### config.mk
export PLATFORM = asap7
export DESIGN_NAME = input_port_unit
export DESIGN_NICKNAME = d
export VERILOG_FILES = /design/src/rtl/input_port_unit.sv
export SDC_FILE = /design/constraint.sdc
export NUM_CORES = 1
export LEC_CHECK = 0
export ABC_AREA = 1
export BUFFER_PORTS_ARGS = -buffer_cell BUFx2_ASAP7_75t_R
export CAP_MARGIN = 25
export CORE_ASPECT_RATIO = 0.8
export CORE_MARGIN = 3
export CORE_UTILIZATION = 39
export CORNER = TC
export CTS_CLUSTER_SIZE = 16
export DETAILED_ROUTE_END_ITERATION = 6
export REMOVE_ABC_BUFFERS = 1
export SLEW_MARGIN = 20
export SYNTH_ARGS = -nofsm -noshare
export SYNTH_HDL_FRONTEND = slang
export SYNTH_SLANG_ARGS = --single-unit
### constraint.sdc
# times in ps, capacitances in fF
create_clock -name clk -period 370 [get_ports clk]
set_clock_uncertainty 20 [all_clocks]
set_input_delay 37 -clock clk [delete_from_list [all_inputs] [get_ports clk]]
set_output_delay 37 -clock clk [all_outputs]
set_load 1 [all_outputs]
### src/rtl/input_port_unit.sv
// Input port of the 5-port wormhole router: flit FIFO, XY route computation,
// wormhole route lock from head to tail, and registered forwarding to the crossbar.
module input_port_unit #(
   parameter int FLIT_W = 34,
   parameter int DEPTH  = 4,
   parameter int X_W    = 2,
   parameter int Y_W    = 2,
   parameter int CUR_X  = 0,
   parameter int CUR_Y  = 0
) (
   input  logic              clk,
   input  logic              rst,
   input  logic              in_valid,
   output logic              in_ready,
   input  logic [FLIT_W-1:0] in_flit,
   output logic [4:0]        req,
   input  logic [4:0]        grant,
   output logic              out_valid,
   output logic [FLIT_W-1:0] out_flit,
   output logic [4:0]        out_port,
   output logic              err
);

   localparam int AW = $clog2(DEPTH);
   localparam logic [X_W-1:0] CX = X_W'(CUR_X);
   localparam logic [Y_W-1:0] CY = Y_W'(CUR_Y);

   localparam logic [4:0] PORT_LOCAL = 5'b00001;
   localparam logic [4:0] PORT_NORTH = 5'b00010;
   localparam logic [4:0] PORT_EAST  = 5'b00100;
   localparam logic [4:0] PORT_SOUTH = 5'b01000;
   localparam logic [4:0] PORT_WEST  = 5'b10000;

   typedef enum logic {IDLE, ACTIVE} state_t;

   logic [FLIT_W-1:0] mem [DEPTH];
   logic [AW-1:0]     wr_ptr, rd_ptr;
   logic [AW:0]       count;
   logic              empty, full, push, pop;

   logic [FLIT_W-1:0] front;
   logic [1:0]        front_type;
   logic              front_is_head, front_is_tail;
   logic [X_W-1:0]    dest_x;
   logic [Y_W-1:0]    dest_y;
   logic [4:0]        route;

   state_t            state, state_nxt;
   logic [4:0]        port_q, port_nxt;
   logic              pop_en, drop, err_set;

   assign empty    = (count == '0);
   assign full     = (count == (AW+1)'(DEPTH));
   assign in_ready = !full;
   assign push     = in_valid && in_ready;
   assign pop      = pop_en || drop;

   assign front         = mem[rd_ptr];
   assign front_type    = front[FLIT_W-1:FLIT_W-2];
   // type bit 0 marks a head (01/11), bit 1 marks a tail (10/11)
   assign front_is_head = front_type[0];
   assign front_is_tail = front_type[1];
   assign dest_x        = front[X_W-1:0];
   assign dest_y        = front[X_W+Y_W-1:X_W];

   always_ff @(posedge clk) begin
      if (push) begin
         mem[wr_ptr] <= in_flit;
      end
   end

   always_ff @(posedge clk) begin
      if (rst) begin
         wr_ptr <= '0;
         rd_ptr <= '0;
         count  <= '0;
      end else begin
         if (push) begin
            wr_ptr <= wr_ptr + AW'(1);
         end
         if (pop) begin
            rd_ptr <= rd_ptr + AW'(1);
         end
         case ({push, pop})
            2'b10:   count <= count + (AW+1)'(1);
            2'b01:   count <= count - (AW+1)'(1);
            default: count <= count;
         endcase
      end
   end

   always_comb begin
      route = PORT_LOCAL;
      if (dest_x > CX) begin
         route = PORT_EAST;
      end else if (dest_x < CX) begin
         route = PORT_WEST;
      end else if (dest_y > CY) begin
         route = PORT_NORTH;
      end else if (dest_y < CY) begin
         route = PORT_SOUTH;
      end
   end

   always_ff @(posedge clk) begin
      if (rst) begin
         state  <= IDLE;
         port_q <= '0;
      end else begin
         state  <= state_nxt;
         port_q <= port_nxt;
      end
   end

   always_comb begin
      state_nxt = state;
      port_nxt  = port_q;
      req       = '0;
      pop_en    = 1'b0;
      drop      = 1'b0;
      err_set   = 1'b0;
      case (state)
         IDLE: begin
            if (|grant) begin
               err_set = 1'b1;
            end
            if (!empty) begin
               if (front_is_head) begin
                  port_nxt  = route;
                  state_nxt = ACTIVE;
               end else begin
                  drop    = 1'b1;
                  err_set = 1'b1;
               end
            end
         end
         ACTIVE: begin
            if (!empty) begin
               req = port_q;
            end
            // a grant from an output this packet never requested is a protocol error
            if (|(grant & ~port_q)) begin
               err_set = 1'b1;
            end
            if (|(grant & port_q)) begin
               if (empty) begin
                  err_set = 1'b1;
               end else begin
                  pop_en = 1'b1;
                  if (front_is_tail) begin
                     state_nxt = IDLE;
                  end
               end
            end
         end
         default: begin
            state_nxt = IDLE;
         end
      endcase
   end

   always_ff @(posedge clk) begin
      if (rst) begin
         out_valid <= 1'b0;
         out_flit  <= '0;
         out_port  <= '0;
         err       <= 1'b0;
      end else begin
         out_valid <= pop_en;
         if (pop_en) begin
            out_flit <= front;
            out_port <= port_q;
         end
         if (err_set) begin
            err <= 1'b1;
         end
      end
   end

endmodule

==> out/results.ini, run 1 <==
[status]
outcome = complete, no violations

[power]
p_sw_w = 0.000860
ir_worst_vdd_uv = 5900
seq_power_share_pct = 42.9
clkPwrFrac_pct = 21.6
p_sw_share_pct = 30.9
power_frac_comb_pct = 35.5
power_w = 0.00278
p_leak_nw = 133
internal-power_w = 0.00192
pwr_density_cell_nw_per_um2 = 19200

[placed_design]
place.detailed.hpwl_mm = 1.59
place_congestion = 0.533
pre_cts_ws_ps = 36.5
place_inst = 1067
io_buffers = 84

[logic_synthesis]
synth-seq-cells = 188
syn_area_um2 = 122
async_flop_share_pct = 0
synth.largest_area_cell = DFFHQNx1
synth.area.top_cells = DFFHQNx1 (45%), OA21x2 (18%), NAND2x1 (17%)
syn_inst = 916
synth_warnings = 1
synth_top_flop_cell = DFFHQNx1
synth_cell_types = 26
synthDominantCellAreaShare_pct = 44.9
ys_seq_area_share_pct = 44.9
synth_area_per_cell_um2 = 0.133

[clocking]
clock_latency_ps = 86
cts_buffers = 17
cts.path.max_buffers = 2
cts_setup_buffers = 0
cts_tree = done
cts_max_level = 4
cts_sinks = 188
clock-root-buffer = BUFx4
cts.reportedPaths.clkPinSlew_ps = 19

[floorplan]
start_util_pct = 40.3
coreArea_um2 = 303
fp.dieW_um = 25.8
fp-row-count = 57
ios = 89
die_y_um = 21.8
die_area_um2 = 563

[route]
drc = 0
vias = 8111
final_antenna_net_count = 0
first_pass_iters = 4
drtIter0Drc = 72
drt_wl_total_mm = 2.38
wl_per_cell_um = 1.91
avgViaCountPerCell = 6.53

[finish]
layout-drive-gt1-share_pct = 45.4
area_delta_synth_final_pct = 18.6
final-instance-count-excl-fill = 1243
num_antenna_cells = 0
nets = 1159
final_cell_mix = NAND2x1 (234), BUFx2 (230), OA21x2 (210)
layout_commonest_cell = NAND2x1

[timing]
relSlewSlack_pct = 65.3
setup-violations-final = 0
finalHoldViolCount = 0
timing.final.ws_setup_ps = 15.9
finalCritPeriodShare_pct = 95.7
slew_violations = 0
timing.fmax_mhz = 2820
fin_crit_ps = 354
rsz0062_at_grt = false
worst_pin_slew_ps = 111
tns_ps = 0

[global_route]
grt_pass1_vias = 7412
grt.overflow.total = 0
grt_max_degree = 69
grt_usage_pct = 5.14
grt_pass1_wl_mm = 3.82

[critical_path]
crit_required_ps = 422
cp-end-kind = flop
start_kind = flop
cp_max_fo = 68
crit_arrival_ps = 406
critPathKind = flop to flop

[flow_run]
drv_cap = 0

[min_path]
hold_class = input pin to flop

==> layer usage <==
metal  share of wire [%]  track usage, %  wire [um]
M4                   7.6            2.04        181
M6                     0               0          0
M5                   3.7            1.61         87
M2                    47            12.8       1110
M3                    42            8.78        997
M7                     0               0          0
==> area by class of cell <==
type | instances | area, um^2
fillers | 1626 | 159
multi-input cells | 594 | 57.5
flip-flops and latches | 188 | 54.9
repair buffers | 249 | 19.1
clock buffers | 25 | 6.18
well taps | 114 | 3.32
inverters | 63 | 2.86
clock inverters | 6 | 0.787
tie cells | 4 | 0.175
==> final timing paths <==
| path | start | to | slack, ps | cells past startpoint |
|---|---|---|---|---|
| setup / recovery | count[0] | mem[0][5] | 16 | 9 |
| hold reg to reg | mem[1][3] | mem[1][3] | 45 | 2 |
| setup reg to reg | count[0] | mem[0][5] | 16 | 9 |
| hold / removal | in_valid | wr_ptr[0] | 6 | 5 |
==> registers in the layout (all words and copies together) (netlist names), named ones only <==
signal / flops
wr_ptr: 2
port_q: 3
mem: 136
out_port: 3
count: 3
err: 1
rd_ptr: 2
out_flit: 34
out_valid: 1
state: 1
==> cell families after synthesis <==
family | after synthesis | share of synthesized area [%]
DFF | 188 | 44.9
other | 1 | 0.0358
AOI/OAI and AO/OA | 310 | 26.4
buffers and inverters | 133 | 8.01
xor gates and xnor gates | 2 | 0.263
and+or+nand+nor | 282 | 20.4
==> critical path: stages (launching register included) <==
cell	delay, ps
DFFHQNx1	69
NAND2x2	30
INVx2	14
NAND2x2	15
NAND2x2	22
OR3x1	36
BUFx10	36
NAND2x1	27
OA21x2	25
BUFx2	18
==> power groups by stage <==
stage / logic [W] / clock network (W) / registers, W
after floorplan: 0.000800 / 0 / 0.00123
after global placement: 0.000917 / 0 / 0.00122
after detailed placement: 0.000920 / 0 / 0.00122
after CTS: 0.000993 / 0.000607 / 0.00119
after global routing: 0.00105 / 0.000624 / 0.00121
final: 0.000988 / 0.000600 / 0.00119
==> synth_stat cells (4+ instances only) <==
| cell type | number |
|---|---|
| OA21x2 | 210 |
| OR3x1 | 8 |
| INVx1 | 60 |
| AND3x1 | 5 |
| BUFx12f | 4 |
| NAND2x1 | 234 |
| BUFx3 | 12 |
| DFFHQNx1 | 188 |
| NOR2x1 | 20 |
| AO21x1 | 29 |
| BUFx2 | 38 |
| AND2x2 | 9 |
| AO32x1 | 28 |
| BUFx6f | 8 |
| BUFx4f | 8 |
| OAI21x1 | 11 |
| AOI21x1 | 31 |
==> per-stage QoR <==
step | area [um^2] | util [%] | hold WS [ps]
2_1_floorplan | 115 | - | 11.7
3_3_place_gp | 127 | 42.0 | 41.6
3_5_place_dp | 127 | 42.0 | 41.6
4_1_cts | 145 | 47.7 | 1.87
5_1_grt | 145 | 47.7 | 0.109
6_report | 145 | 47.7 | 5.69
==> repair_timing <==
action                    in CTS  in global routing
gates resized for setup        0                  0
hold endpoints to repair     145                  0
hold buffers                 145                  0
Note: power is estimated with default switching activity, not from simulation.
==> run 2, diff against run 1 <==
- CTS_BUF_LIST: unset -> BUFx8_ASAP7_75t_R
==> out/results.ini, run 2 (synthesis gave the netlist of run 1 again) <==
[critical_path]
cp-end-kind = flop
cp_max_fo = 50  ; -26%
crit_required_ps = 402  ; -20 ps
crit_arrival_ps = 367  ; -40 ps
critPathKind = flop to flop
start_kind = flop

[finish]
final_cell_mix = NAND2x1 (234), OA21x2 (210), DFFHQNx1 (187)
num_antenna_cells = 0  ; unchanged
fin_area_um2 = 137  ; -5.4%
nets = 1085  ; -6.4%
area_delta_synth_final_pct = 12.1
largest_register = mem
final-instance-count-excl-fill = 1169  ; -6.0%
largest_reg_flops = 136  ; unchanged
layout_commonest_cell = NAND2x1
top_regs = mem x136, out_flit x34
post-route-util_pct = 45.1  ; -2.6 points
layout-drive-gt1-share_pct = 41.5  ; -3.9 points

[floorplan]
ios = 89  ; unchanged
die_y_um = 21.8  ; unchanged
fp.dieW_um = 25.8  ; unchanged
coreArea_um2 = 303  ; unchanged
start_util_pct = 40.3  ; unchanged
fp-row-count = 57  ; unchanged
die_area_um2 = 563  ; unchanged

[timing]
worst_pin_slew_ps = 119  ; +7.90 ps
setup-violations-final = 0  ; unchanged
timing.final.ws_setup_ps = 35.4  ; +19.6 ps
fin_crit_ps = 335  ; -19.6 ps
finalHoldViolCount = 0  ; unchanged
timing.fmax_mhz = 2990  ; +5.9%
slew_violations = 0  ; unchanged
finalCritPeriodShare_pct = 90.4  ; -5.3 points
rsz0062_at_grt = false
relSlewSlack_pct = 62.8  ; -2.5 points

[route]
wl_m4_um = 175  ; -3.3%
wl_m3_um = 972  ; -2.5%
drtIter0Drc = 76  ; +5.6%
final_antenna_net_count = 0  ; unchanged
wl_per_cell_um = 2.01  ; +4.9%
wl_m2_mm = 1.11  ; +0.18%
drt_wl_total_mm = 2.35  ; -1.3%
route.top_layer_used = M5
first_pass_iters = 4  ; unchanged
vias = 7799  ; -3.8%
avgViaCountPerCell = 6.67  ; +2.2%
drc = 0  ; unchanged

[clocking]
cts_resized = 0  ; unchanged
cts_tree = done
cts_buffers = 17  ; unchanged
cts.path.max_buffers = 2  ; unchanged
clock-root-buffer = BUFx8
cts_max_level = 4  ; unchanged
cts.reportedPaths.clkPinSlew_ps = 20  ; about the same
clock_latency_ps = 66  ; -20 ps
cts_sinks = 188  ; unchanged

[min_path]
hold_class = input pin to flop

[power]
pwr_density_cell_nw_per_um2 = 18500  ; -3.9%
ir_worst_vdd_uv = 5260  ; -11%
p_leak_nw = 123  ; -7.8%

[placed_design]
post_dp_cell_area_um2 = 127  ; unchanged
place_congestion = 0.533  ; unchanged
place_inst = 1067  ; unchanged
io_buffers = 84  ; unchanged
place.detailed.hpwl_mm = 1.59  ; unchanged
pre_cts_ws_ps = 36.5  ; unchanged

[flow_run]
drv_cap = 0  ; unchanged

[status]
outcome = complete, no violations

[global_route]
grt_pass1_vias = 7081  ; -4.5%
grt_pass1_wl_mm = 3.75  ; -2.0%
grt.overflow.total = 0  ; unchanged
grt_usage_pct = 5.06  ; -0.081 points
grt_max_degree = 69  ; unchanged

==> run 2: cell types whose count changed in the layout (fill, tap and decap cells not counted), sizes merged <==
cell | before | now
BUF | 274 | 193
INV | 68 | 75
==> run 2: power by group <==
group	total, W	switching [W]	internal (W)
sequential	0.00119	0.000181	0.00101
combinational	0.000930	0.000430	0.000499
clock	0.000407	0.000225	0.000182
==> run 2: layer usage <==
metal / track usage [%] / up-vias
M7: 0 / -
M6: 0 / 0
M5: 1.59 / 0
M4: 2.09 / 67
M3: 8.51 / 256
M2: 12.6 / 4220
M1: - / 3256
==> run 2: worst max-delay path, cell delays in order (launching register included) <==
cell,delay (ps)
DFFHQNx1,69
NAND2x2,30
INVx2,13
NAND2x2,15
NAND2x2,21
OR3x1,41
BUFx10,38
NAND2x1,24
OA21x2,24
==> run 2: metrics by stage <==
stage	power (W)	setup TNS, ps	hold WS, ps
finish	0.00253	0	10.3
global route	0.00262	0	6.75
CTS	0.00254	0	7.19
detailed placement	0.00213	0	41.6
global placement	0.00213	0	41.6
floorplan	0.00203	-37961	11.7
==> run 2: layout make-up <==
| cell class | count | area [um^2] |
|---|---|---|
| clock buffer | 18 | 3.15 |
| clock inverter | 13 | 1.36 |
| fill | 1577 | 166 |
| inverter | 63 | 2.86 |
| multi-input combinational | 594 | 57.5 |
| sequential | 188 | 54.9 |
| tap | 114 | 3.32 |
| tie | 4 | 0.175 |
| timing repair buffer | 175 | 13.7 |
==> run 2: final timing paths <==
check                           slack [ps]  cells past startpoint        from          to
worst min-delay path                    10                      4    in_valid   wr_ptr[0]
worst max register to register          35                      8    count[0]   mem[2][5]
worst min register to register          45                      2  mem[3][33]  mem[3][33]
worst max-delay path                    35                      8    count[0]   mem[2][5]
==> run 2: timing repair <==
action	in CTS	in global routing
hold buffers	71	0
hold endpoints to repair	141	0
setup buffers	0	0
==> run 3, diff against run 2 <==
- BUFFER_PORTS_ARGS: -buffer_cell BUFx2_ASAP7_75t_R -> -buffer_cell BUFx4_ASAP7_75t_R
- CORE_ASPECT_RATIO: 0.8 -> unset
==> out/results.ini, run 3 (synthesis gave the netlist of run 1 again) <==
[timing]
worst_pin_slew_ps = 137  ; +17.5 ps
finalHoldViolCount = 0  ; unchanged
timing.fmax_mhz = 2950  ; -1.2%
relSlewSlack_pct = 57.3  ; -5.5 points
slew_violations = 0  ; unchanged
finalCritPeriodShare_pct = 91.6  ; +1.1 points
setup-violations-final = 0  ; unchanged
tns_ps = 0  ; unchanged
timing.final.ws_setup_ps = 31.2  ; -4.21 ps
rsz0062_at_grt = false
fin_crit_ps = 339  ; +4.21 ps

[clocking]
cts.path.max_buffers = 2  ; unchanged
clock_latency_ps = 65  ; about the same
cts_tree = done
cts.reportedPaths.clkPinSlew_ps = 21  ; about the same
cts_buffers = 17  ; unchanged
cts_max_level = 4  ; unchanged
cts_sinks = 188  ; unchanged
clock-root-buffer = BUFx8

[critical_path]
cp-end-kind = flop
cp_max_fo = 54  ; +8.0%
crit_arrival_ps = 371  ; +4 ps
r2r-start = count[0]
critical-path-top-delay-family = simple AND/OR/NAND/NOR gates
slowest_stage = DFFHQNx1
critPathKind = flop to flop
r2r_cells = 8  ; unchanged
crit_chain = NAND2x2 -> INVx2 -> NAND2x2 -> NAND2x2 -> OR3x1 -> BUFx6f -> NAND2x1 -> OA21x2
slowest_delay_ps = 70  ; about the same
crit_buf_inv = 2  ; unchanged
cpMostUsedCell = NAND2x2
rr_endpoint = mem[2][24]
start_kind = flop
r2r_setup_slack_ps = 31  ; -4 ps
crit_required_ps = 402  ; about the same

[finish]
layout-drive-gt1-share_pct = 41.7  ; +0.22 points
final_cell_mix = NAND2x1 (234), OA21x2 (210), DFFHQNx1 (187)
fin_area_um2 = 141  ; +2.8%
fill_cells = 1583  ; +0.38%
layout_commonest_cell = NAND2x1
area_delta_synth_final_pct = 15.3
largest_reg_flops = 136  ; unchanged
num_antenna_cells = 0  ; unchanged
post-route-util_pct = 46.1  ; +1.0 points
top_regs = mem x136, out_flit x34
nets = 1088  ; +0.28%
largest_register = mem

[power]
p_leak_nw = 130  ; +5.2%
power_frac_comb_pct = 36.7  ; about the same
clkPwrFrac_pct = 16.8  ; +0.7 points
seq_power_share_pct = 46.5  ; -0.6 points
ir_worst_vdd_uv = 3750  ; -29%
p_sw_w = 0.000845  ; +1.1%
pwr_density_cell_nw_per_um2 = 18100  ; -1.6%
internal-power_w = 0.00171  ; +1.2%
p_sw_share_pct = 33.1  ; about the same

[global_route]
grt_usage_pct = 5.18  ; +0.12 points
grt_max_degree = 70  ; +1.4%
grt_pass1_vias = 7152  ; +1.0%
grt_pass1_wl_mm = 3.76  ; +0.48%
grt.overflow.total = 0  ; unchanged

[status]
outcome = complete, no violations

[floorplan]
die_y_um = 23.7  ; +8.6%
start_util_pct = 40.0  ; -0.24 points
fp-row-count = 64  ; +12%
die_area_um2 = 562  ; -0.24%
ios = 89  ; unchanged
fp.dieW_um = 23.7  ; -8.1%
coreArea_um2 = 305  ; +0.59%

[placed_design]
post_dp_cell_area_um2 = 130  ; +2.0%
place.detailed.hpwl_mm = 1.58  ; -0.60%
io_buffers = 84  ; unchanged
pre_cts_ws_ps = 38.4  ; +1.89 ps
place_congestion = 0.517  ; -2.9%

[min_path]
hold_path_depth = 3  ; -1
hold_class = input pin to flop
whs_endpoint = mem[0][1]
worstHoldStart = in_flit[1]

[route]
final_antenna_net_count = 0  ; unchanged
vias = 7815  ; +0.21%
avgViaCountPerCell = 6.58  ; -1.3%
drt_wl_total_mm = 2.38  ; +1.4%
wl_per_cell_um = 2.00  ; -0.17%
drtIter0Drc = 82  ; +7.9%
drc = 0  ; unchanged
first_pass_iters = 4  ; unchanged

[flow_run]
drv_cap = 0  ; unchanged

-- run 3: worst max path at each step --
| stage | startpoint | to | slack [ps] | cells after the start |
|---|---|---|---|---|
| after global routing | count[0] | mem[2][10] | 12 | 8 |
| after detailed placement | count[0] | mem[2][24] | 38 | 8 |
| final | count[0] | mem[2][24] | 31 | 8 |
| after global placement | count[0] | mem[2][31] | 43 | 8 |
| after CTS | count[0] | mem[2][24] | 39 | 8 |
| after floorplan | flop | count[2] | -600 | 10 |
-- run 3: layout make-up --
class                      instances  area (um^2)  share of cell area, %
clock buffer                      19         3.32                   2.36
clock inverter                    13         2.14                   1.52
inverter                          63         2.86                   2.03
multi-input combinational        594         57.5                   40.8
sequential                       188         54.9                   39.0
tap                              128         3.73                   2.65
tie                                4        0.175                  0.124
timing repair buffer             178         16.2                   11.5
-- run 3: stage by stage --
stage,hold WS (ps),total power [W],cells
global placement,43.0,0.00215,1080
CTS,0.0532,0.00257,1180
finish,4.69,0.00256,1187
floorplan,11.7,0.00203,849
global route,1.08,0.00265,1187
detailed placement,42.5,0.00214,1080
-- run 3: timing repair --
| item | in CTS | in global routing |
|---|---|---|
| hold buffers | 68 | 7 |
| setup endpoints to repair | 0 | 0 |
| resized for setup | 0 | 0 |
| hold endpoints to repair | 141 | 19 |
| setup buffers | 0 | 0 |
-- run 3: per-layer routing --
layer,vias to the layer above,global-route usage (%),routed length [um]
M1,3263,-,-
M4,62,2.19,186
M6,0,0,0
M5,0,1.73,92
M3,254,8.93,997
M7,-,0,0
M2,4236,12.6,1100
-- run 3: power by group through the flow --
stage / logic (W) / registers (W) / clock network [W]
floorplan: 0.000800 / 0.00123 / 0
global placement: 0.000930 / 0.00122 / 0
detailed placement: 0.000930 / 0.00121 / 0
CTS: 0.000947 / 0.00119 / 0.000438
global route: 0.000995 / 0.00120 / 0.000455
finish: 0.000939 / 0.00119 / 0.000429
-- run 3: worst min-delay path, cell delays in order --
cell    delay, ps
BUFx2          16
BUFx4          27
OA21x2         23
